### src/rtl/wb_regfile_if.sv
// Writeback / register-read bus of the wb_regfile block.
// master drives MEM/WB fields and read indices; slave returns read data and status.
interface wb_regfile_if;
    logic        wb_mem_to_reg;
    logic        wb_write_reg;
    logic        wb_pcs;
    logic        wb_halt;
    logic [3:0]  wb_dst_reg;
    logic [15:0] wb_alu_out;
    logic [15:0] wb_mem_data;
    logic [15:0] wb_pc_nxt;
    logic [3:0]  rd_reg1;
    logic [3:0]  rd_reg2;
    logic [15:0] rd_data1;
    logic [15:0] rd_data2;
    logic [15:0] wb_data;
    logic        hlt;
    logic [15:0] wr_count;

    modport master (
        output wb_mem_to_reg, wb_write_reg, wb_pcs, wb_halt, wb_dst_reg,
        output wb_alu_out, wb_mem_data, wb_pc_nxt, rd_reg1, rd_reg2,
        input  rd_data1, rd_data2, wb_data, hlt, wr_count
    );

    modport slave (
        input  wb_mem_to_reg, wb_write_reg, wb_pcs, wb_halt, wb_dst_reg,
        input  wb_alu_out, wb_mem_data, wb_pc_nxt, rd_reg1, rd_reg2,
        output rd_data1, rd_data2, wb_data, hlt, wr_count
    );
endinterface

### src/rtl/wb_regfile.sv
// 16x16 register file with writeback mux, same-cycle write bypass,
// halt latch and saturating commit counter.
module wb_regfile (
    input  logic         clk,
    input  logic         rst_n,
    wb_regfile_if.slave  bus
);
    localparam int NUM_RD = 2;
    localparam logic [0:0] ST_RUN    = 1'b0;
    localparam logic [0:0] ST_HALTED = 1'b1;

    logic [0:0]  state;
    logic [15:0] regs [16];
    logic [15:0] wb_sel;
    logic [15:0] wr_cnt;
    logic        commit;

    logic [NUM_RD-1:0][3:0]  rd_idx;
    logic [NUM_RD-1:0][15:0] rd_val;

    always_comb begin
        wb_sel = bus.wb_alu_out;
        if (bus.wb_pcs)
            wb_sel = bus.wb_pc_nxt;
        else if (bus.wb_mem_to_reg)
            wb_sel = bus.wb_mem_data;
    end

    // dst 0 never commits, so regs[0] holds its reset value of zero forever
    assign commit = bus.wb_write_reg && (bus.wb_dst_reg != 4'd0) && (state == ST_RUN);

    always_ff @(posedge clk or negedge rst_n) begin
        if (!rst_n) begin
            state  <= ST_RUN;
            wr_cnt <= 16'h0000;
            for (int i = 0; i < 16; i++) regs[i] <= 16'h0000;
        end else begin
            if (commit) begin
                regs[bus.wb_dst_reg] <= wb_sel;
                if (wr_cnt != 16'hFFFF) wr_cnt <= wr_cnt + 16'd1;
            end
            if (state == ST_RUN && bus.wb_halt) state <= ST_HALTED;
        end
    end

    assign rd_idx = {bus.rd_reg2, bus.rd_reg1};

    // commit already excludes HALTED, so no bypass happens once halted
    for (genvar p = 0; p < NUM_RD; p++) begin : g_rd
        assign rd_val[p] = (commit && rd_idx[p] == bus.wb_dst_reg) ? wb_sel : regs[rd_idx[p]];
    end

    assign bus.rd_data1 = rd_val[0];
    assign bus.rd_data2 = rd_val[1];
    assign bus.wb_data  = wb_sel;
    assign bus.hlt      = (state == ST_HALTED);
    assign bus.wr_count = wr_cnt;
endmodule

### src/flat_wrapper.sv
// flat-port wrapper written by rule: the top's interface ports become plain ports
module wb_regfile_flat 
  (clk, rst_n, bus_wb_mem_to_reg, bus_wb_write_reg, bus_wb_pcs, bus_wb_halt, bus_wb_dst_reg, bus_wb_alu_out, bus_wb_mem_data, bus_wb_pc_nxt, bus_rd_reg1, bus_rd_reg2, bus_rd_data1, bus_rd_data2, bus_wb_data, bus_hlt, bus_wr_count);
  wb_regfile_if bus_i ();
  input  logic clk;
  input  logic rst_n;
  input wire logic [$bits(bus_i.wb_mem_to_reg)-1:0] bus_wb_mem_to_reg;
  input wire logic [$bits(bus_i.wb_write_reg)-1:0] bus_wb_write_reg;
  input wire logic [$bits(bus_i.wb_pcs)-1:0] bus_wb_pcs;
  input wire logic [$bits(bus_i.wb_halt)-1:0] bus_wb_halt;
  input wire logic [$bits(bus_i.wb_dst_reg)-1:0] bus_wb_dst_reg;
  input wire logic [$bits(bus_i.wb_alu_out)-1:0] bus_wb_alu_out;
  input wire logic [$bits(bus_i.wb_mem_data)-1:0] bus_wb_mem_data;
  input wire logic [$bits(bus_i.wb_pc_nxt)-1:0] bus_wb_pc_nxt;
  input wire logic [$bits(bus_i.rd_reg1)-1:0] bus_rd_reg1;
  input wire logic [$bits(bus_i.rd_reg2)-1:0] bus_rd_reg2;
  output wire logic [$bits(bus_i.rd_data1)-1:0] bus_rd_data1;
  output wire logic [$bits(bus_i.rd_data2)-1:0] bus_rd_data2;
  output wire logic [$bits(bus_i.wb_data)-1:0] bus_wb_data;
  output wire logic [$bits(bus_i.hlt)-1:0] bus_hlt;
  output wire logic [$bits(bus_i.wr_count)-1:0] bus_wr_count;
  assign bus_i.wb_mem_to_reg = bus_wb_mem_to_reg;
  assign bus_i.wb_write_reg = bus_wb_write_reg;
  assign bus_i.wb_pcs = bus_wb_pcs;
  assign bus_i.wb_halt = bus_wb_halt;
  assign bus_i.wb_dst_reg = bus_wb_dst_reg;
  assign bus_i.wb_alu_out = bus_wb_alu_out;
  assign bus_i.wb_mem_data = bus_wb_mem_data;
  assign bus_i.wb_pc_nxt = bus_wb_pc_nxt;
  assign bus_i.rd_reg1 = bus_rd_reg1;
  assign bus_i.rd_reg2 = bus_rd_reg2;
  assign bus_rd_data1 = bus_i.rd_data1;
  assign bus_rd_data2 = bus_i.rd_data2;
  assign bus_wb_data = bus_i.wb_data;
  assign bus_hlt = bus_i.hlt;
  assign bus_wr_count = bus_i.wr_count;
  wb_regfile u_core (.clk(clk), .rst_n(rst_n), .bus(bus_i));
endmodule
### config.mk
export PLATFORM = asap7
export DESIGN_NAME = wb_regfile_flat
export DESIGN_NICKNAME = d
export VERILOG_FILES = /design/src/rtl/wb_regfile_if.sv /design/src/rtl/wb_regfile.sv /design/src/flat_wrapper.sv
export SDC_FILE = /design/constraint.sdc
export NUM_CORES = 1
export LEC_CHECK = 0
export BUFFER_PORTS_ARGS = -buffer_cell BUFx4_ASAP7_75t_R
export CAP_MARGIN = 30
export CORE_MARGIN = 1
export CORE_UTILIZATION = 45
export CORNER = BC
export CTS_CLUSTER_DIAMETER = 15
export DETAILED_ROUTE_END_ITERATION = 16
export PLACE_DENSITY_LB_ADDON = 0.25
export SYNTH_ARGS = -nofsm -noshare
export SYNTH_HDL_FRONTEND = slang
export SYNTH_SLANG_ARGS = --single-unit
### constraint.sdc
# times in ps, capacitances in fF
create_clock -name clk -period 550 [get_ports clk]
set_clock_uncertainty 10 [all_clocks]
set_input_delay 27.5 -clock clk [delete_from_list [all_inputs] [get_ports clk]]
set_output_delay 27.5 -clock clk [all_outputs]
set_load 2 [all_outputs]
==> flow_metrics.py, run 1 <==
metrics = {
    "clock_tree": {
        "clock_sinks": 257,
        "cts_root_buf": "BUFx8",
        "clk_latency_ps": 66,
        "htreeDepth": 1,
        "cts_buffers": 16,
        "cts.repair_timing.setup_buffer_count": 0,
        "cts_tree": "done",
        "clk_pin_slew_ps": 15,
        "cts_max_path_buffers": 3,
    },
    "pwr": {
        "internal-power_w": 0.000994,
        "powerDensity_nw_per_um2": 5410,
        "combPwrFrac_pct": 21.6,
        "p_leak_nw": 164,
        "power.switching_w": 0.000469,
        "seq_power_share_pct": 38.6,
        "p_clk_share_pct": 39.8,
        "p_sw_share_pct": 32.1,
        "ir_drop_mv": 2.55,
    },
    "cells_and_area": {
        "n_antenna_cell": 0,
        "drive_gt1_share_pct": 30.6,
        "nets": 2172,
        "syn2layout_area_growth_pct": 10.4,
    },
    "route": {
        "routed_wl_mm": 7.43,
        "drcViolationCount": 0,
        "dr.pass1.iters": 4,
        "ant_nets": 0,
        "drt_iter0_drc": 607,
        "wl_per_cell_um": 3.25,
        "vias": 19800,
        "vias_per_cell": 8.64,
    },
    "synth": {
        "synth_top_area_share_pct": 39.8,
        "syn_avg_cell_area_um2": 0.131,
        "ys_types": 27,
        "ys_seq_area_share_pct": 39.8,
        "ys_warn_count": 1,
        "synthFlopType": "DFFASRHQNx1",
        "syn_inst": 1863,
        "synth-seq-cells": 257,
        "synth_area_leader_cell": "DFFASRHQNx1",
        "ys_top_cells_by_area": "DFFASRHQNx1, AO21x1, AND2x2",
        "netlist_area_um2": 245,
        "ys_async_sr_fraction_pct": 100,
    },
    "floorplan": {
        "die_h_um": 25.3,
        "core-area_um2": 540,
        "fp.dieW_um": 25.3,
        "dieArea_um2": 641,
        "core.rowCount": 86,
        "initial_core_util_pct": 45.3,
        "io_pins": 131,
    },
    "placed_design": {
        "numPortBuffers": 130,
        "place.gp.congestion": 0.615,
        "hpwl_mm": 4.76,
    },
    "worst_setup_path": {
        "arrival_ps": 348,
        "slowest_delay_ps": 80,
        "cpMostUsedCell": "AND2x2",
        "path_class": "reg2out",
        "reg2reg_depth": 5,
        "crit_chain": "AND2x2 > AND2x2 > NAND2x1 > OR2x2 > OA21x2 > BUFx4",
        "critPathSlowestCell": "NAND2x1",
        "cp_max_fo": 35,
        "worst_setup_path_end_kind": "primary output",
        "worstPathRequired_ps": 513,
        "startpoint_type": "flop",
        "cp-startpoint": "u_core.bus.hlt",
        "rrSetupSlack_ps": 205,
        "r2r-start": "u_core.bus.hlt",
        "r2r-end": "u_core.regs[94]",
    },
    "run_status": {
        "outcome": "finished, final reports clean",
    },
    "sta": {
        "maxSlewHeadroom_pct": 24.3,
        "drv_slew": 0,
        "hold-worst-slack_ps": 4.27,
        "rsz0062_at_grt": "no",
        "clock.fmax_ghz": 2.59,
        "tns_ps": 0,
        "hold_viol_final": 0,
        "period_needed_ps": 386,
        "finalCritPeriodShare_pct": 70.2,
        "worst_pin_slew_ps": 242,
        "setup_viol": 0,
    },
    "grt": {
        "grt_max_degree": 102,
        "grt_pass1_vias": 17000,
        "grt-ovfl-total": 0,
        "grt_pass1_wl_mm": 10.6,
        "grt_use_total_pct": 13.5,
    },
    "run": {
        "cap_viol_max_count": 0,
    },
    "hold_path": {
        "hold_path_class": "in2async",
    },
}
per-layer routing:
metal / vias to the layer above / wire (µm) / global-route usage (%) / part of all wire (%)
M4: 205 / 1010 / 3.86 / 14
M6: 0 / 2 / 0 / 0.027
M1: 6654 / - / - / -
M2: 11100 / 2390 / 30.1 / 32
M7: - / 0 / 0 / 0
M3: 1769 / 3770 / 29.2 / 51
M5: 4 / 249 / 2.60 / 3.4
synth_stat cells (5+ instances only):
| cell | instances |
|---|---|
| DFFASRHQNx1 | 257 |
| OA21x2 | 161 |
| AO21x1 | 351 |
| AO221x1 | 32 |
| OAI21x1 | 6 |
| AO32x1 | 32 |
| AOI22x1 | 62 |
| NOR2x1 | 114 |
| OA211x2 | 64 |
| OA22x2 | 30 |
| BUFx2 | 182 |
| NAND2x1 | 158 |
| AND2x2 | 188 |
| AND3x1 | 34 |
| XNOR2x2 | 15 |
| OR4x1 | 9 |
| OR3x1 | 36 |
| OR2x2 | 5 |
| INVx1 | 110 |
metrics by stage:
step                total power, W  setup slack, ps  util [%]  area [µm²]  std cells
global route               0.00149              160      50.0         270       2288
CTS                        0.00146              175      49.9         270       2286
floorplan                 0.000802              315         -         256       2119
detailed placement        0.000887              201      48.6         262       2250
global placement          0.000886              201      48.5         262       2249
finish                     0.00146              164      50.0         270       2288
state kept, by name (all words and copies together) (netlist names):
signal / count
u_core.regs: 240
u_core.bus.hlt: 1
u_core.bus.wr_count: 16
logic make-up after synthesis:
family	count (synthesis)	share of synthesized area, %
AO/OA/AOI/OAI	740	31.7
AND/OR/NAND/NOR	551	19.8
buffers and inverters	296	7.53
flip-flops	257	39.8
XOR/XNOR	18	1.20
other	1	0.0179
power groups by stage:
stage                     logic, W  clock network (W)  registers (W)
after floorplan           0.000225                  0       0.000577
final                     0.000316           0.000582       0.000565
after CTS                 0.000310           0.000582       0.000567
after detailed placement  0.000308                  0       0.000579
after global placement    0.000307                  0       0.000579
after global routing      0.000326           0.000604       0.000565
cell usage in the layout (no fill, tap or decap), types with 2 or more instances in the layout:
master | Yosys | final
AO21x1 | 351 | 351
DFFASRHQNx1 | 257 | 257
TIEHIx1 | 1 | 257
AND2x2 | 188 | 188
OA21x2 | 161 | 161
NAND2x1 | 158 | 158
BUFx4 | 0 | 129
NOR2x1 | 114 | 114
INVx1 | 110 | 110
OA211x2 | 64 | 64
AOI22x1 | 62 | 62
OR3x1 | 36 | 36
AND3x1 | 34 | 34
AO221x1 | 32 | 32
AO32x1 | 32 | 32
OA22x2 | 30 | 30
BUFx16f | 0 | 16
XNOR2x2 | 15 | 15
BUFx3 | 4 | 10
OR4x1 | 9 | 9
BUFx2 | 182 | 9
OAI21x1 | 6 | 6
OR2x2 | 5 | 5
BUFx8 | 0 | 5
BUFx6f | 0 | 4
AND4x1 | 3 | 3
XNOR2x1 | 3 | 3
INVx3 | 0 | 3
AOI221x1 | 2 | 2
OR5x1 | 2 | 2
INVx4 | 0 | 2
BUFx12 | 0 | 2
timing repair:
item                                   4_1_cts  5_1_grt
endpoints found under the hold margin       94        0
resized for setup                            0        0
hold buffers                                 8        0
worst max-delay path, delay by kind of cell, from the launching register on:
family          cells  cell delay (ps)
compound gates      1               17
flops               1               43
simple gates        4              181
buf+inv             1               18
worst max-delay path by stage:
stage | slack, ps | end
2_1_floorplan | 315 | u_core.bus.wr_count[10]
3_3_place_gp | 201 | bus_rd_data1[14]
3_5_place_dp | 201 | bus_rd_data1[14]
4_1_cts | 175 | bus_rd_data1[14]
5_1_grt | 160 | bus_rd_data1[14]
6_report | 164 | bus_rd_data1[14]
layout make-up:
class                   instances  area, µm²
clock buffers                  22       5.90
multi-input cells            1309        129
fillers                      2771        270
inverters                     110       4.81
tie cells                     257       11.2
well taps                     172       5.02
repair buffers                155       16.2
flip-flops and latches        257       97.4
clock inverters                 6      0.773
Note: power is estimated with default switching activity, not from simulation.
==> inputs of run 2 (changes only) <==
==> constraint.sdc (replaced) <==
# times in ps, capacitances in fF
create_clock -name clk -period 319 [get_ports clk]
set_clock_uncertainty 10 [all_clocks]
set_input_delay 15.95 -clock clk [delete_from_list [all_inputs] [get_ports clk]]
set_output_delay 15.95 -clock clk [all_outputs]
set_load 2 [all_outputs]
==> run 2 against run 1 <==
  * Final area is 2.0% higher
  * Routed wire length is 0.93% higher
  * Sequential power is 72% higher
  * Worst setup slack worse by 150 ps
  * Utilization is 1.0 points higher
  * Worst hold slack better by 0.97 ps
  * Sequential share of layout area is 0.72 points lower
  * Final cell count is 2.7% higher
  * Power is 75% higher
  * Critical path type unchanged
==> flow_metrics.py, run 2 (synthesized netlist as in run 1, its figures left out) <==
metrics = {
    "run_status": {
        "outcome": "finished, final reports clean",
    },
    "route": {
        "wl_per_cell_um": 3.19,
        "vias_per_cell": 8.50,
        "ant_nets": 0,
        "vias": 20000,
        "drt_iter0_drc": 566,
        "routed_wl_mm": 7.50,
        "dr.pass1.iters": 6,
        "drcViolationCount": 0,
    },
    "clock_tree": {
        "cts_tree": "done",
        "clock_sinks": 257,
        "cts_root_buf": "BUFx8",
        "cts_buffers": 16,
        "cts_max_path_buffers": 3,
        "clk_latency_ps": 66,
        "htreeDepth": 1,
        "clk_pin_slew_ps": 15,
    },
    "floorplan": {
        "initial_core_util_pct": 45.3,
        "dieArea_um2": 641,
        "io_pins": 131,
        "core.rowCount": 86,
        "core-area_um2": 540,
        "fp.dieW_um": 25.3,
        "die_h_um": 25.3,
    },
    "sta": {
        "period_needed_ps": 305,
        "tns_ps": 0,
        "finalCritPeriodShare_pct": 95.6,
        "drv_slew": 0,
        "worst_pin_slew_ps": 265,
        "hold-worst-slack_ps": 5.25,
        "setup_viol": 0,
        "rsz0062_at_grt": "no",
        "fin_ws_ps": 14.2,
        "hold_viol_final": 0,
        "maxSlewHeadroom_pct": 17.3,
        "clock.fmax_ghz": 3.28,
    },
    "placed_design": {
        "numPortBuffers": 130,
        "place.gp.congestion": 0.633,
        "dpl.cell_count": 2311,
        "hpwl_mm": 5.07,
        "post-place-ws_ps": 53.1,
    },
    "hold_path": {
        "hold_path_class": "in2reg",
    },
    "worst_setup_path": {
        "slowest_delay_ps": 44,
        "crit_chain": "AND2x2 > AND2x4 > BUFx3 > AO32x1 > OA22x2 > BUFx4",
        "path_class": "reg2out",
        "worstPathRequired_ps": 293,
        "cp_max_fo": 20,
        "worst_setup_path_end_kind": "primary output",
        "critPathSlowestCell": "DFFASRHQNx1",
        "arrival_ps": 279,
        "startpoint_type": "flop",
    },
    "cells_and_area": {
        "fin_cells": 2349,
        "drive_gt1_share_pct": 32.6,
        "nets": 2233,
        "final_common_cell": "AO21x1",
        "fill_cells": 2748,
        "seqCellArea_um2": 97.4,
        "multi_input_area_um2": 129,
        "top_register": "u_core.regs",
        "mostFrequentLayoutCells": "AO21x1, DFFASRHQNx1, TIEHIx1",
        "largest_reg_flops": 240,
        "syn2layout_area_growth_pct": 12.6,
        "n_antenna_cell": 0,
    },
    "grt": {
        "grt_pass1_wl_mm": 10.8,
        "grt_use_total_pct": 13.8,
        "grt-ovfl-total": 0,
        "grt_pass1_vias": 17400,
        "grt_max_degree": 78,
    },
    "pwr": {
        "powerDensity_nw_per_um2": 9280,
        "p_leak_nw": 170,
        "ir_drop_mv": 4.08,
        "total_power_w": 0.00256,
    },
    "run": {
        "cap_viol_max_count": 0,
    },
}
run 2: cell types whose count changed in the layout (fill, tap and decap cells not counted), sizes merged:
| cell | delta |
|---|---|
| BUF | +62 |
| CKINVDC | -1 |
run 2: layout make-up:
type                    instances  area share, %
flip-flops and latches        257           35.3
clock inverters                 5          0.169
well taps                     172           1.82
multi-input cells            1309           46.8
inverters                     110           1.74
clock buffers                  23           2.26
repair buffers                216           7.80
tie cells                     257           4.08
run 2: repair_timing:
| item | 4_1_cts | 5_1_grt |
|---|---|---|
| pin swaps | 0 | 0 |
| hold endpoints to repair | 133 | 3 |
| setup buffers | 0 | 0 |
| endpoints found under the setup margin | 11 | 17 |
| hold buffers | 9 | 1 |
run 2: per-layer routing:
layer  up-vias  track usage (%)  wire length [µm]
M7           -            0.200                18
M6           4            0.137                14
M5          19             3.56               333
M4         293             4.43              1070
M3        1848             28.1              3650
M2       11000             30.9              2410
M1        6776                -                 -
run 2: worst max-delay path: cells and delay by family, from the launching register on:
family                 cells  cell delay, ps
and+or+nand+nor            2              55
AOI/OAI and AO/OA          2              55
buffers and inverters      2              47
DFF                        1              44
run 2: report_power, final:
group | switching (W) | internal, W
Sequential | 0.0000208 | 0.000954
Combinational | 0.000319 | 0.000241
Clock | 0.000467 | 0.000558
run 2: worst paths after layout:
| kind | from | endpoint | slack (ps) | cells after the start |
|---|---|---|---|---|
| min reg2reg | u_core.bus.wr_count[15] | u_core.bus.wr_count[15] | 30 | 1 |
| min in group asynchronous | rst_n | u_core.regs[55] | 10 | 6 |
| min | bus_wb_halt | u_core.bus.hlt | 5 | 6 |
| max reg2reg | u_core.bus.wr_count[1] | u_core.bus.wr_count[7] | 49 | 5 |
| max in group asynchronous | rst_n | u_core.regs[157] | 199 | 6 |
| max | u_core.bus.hlt | bus_rd_data2[10] | 14 | 6 |
run 2: metrics by stage:
stage	cell area, µm²	utilization (%)
floorplan	256	-
global placement	268	49.6
detailed placement	268	49.6
CTS	276	51.0
global route	276	51.0
finish	276	51.0
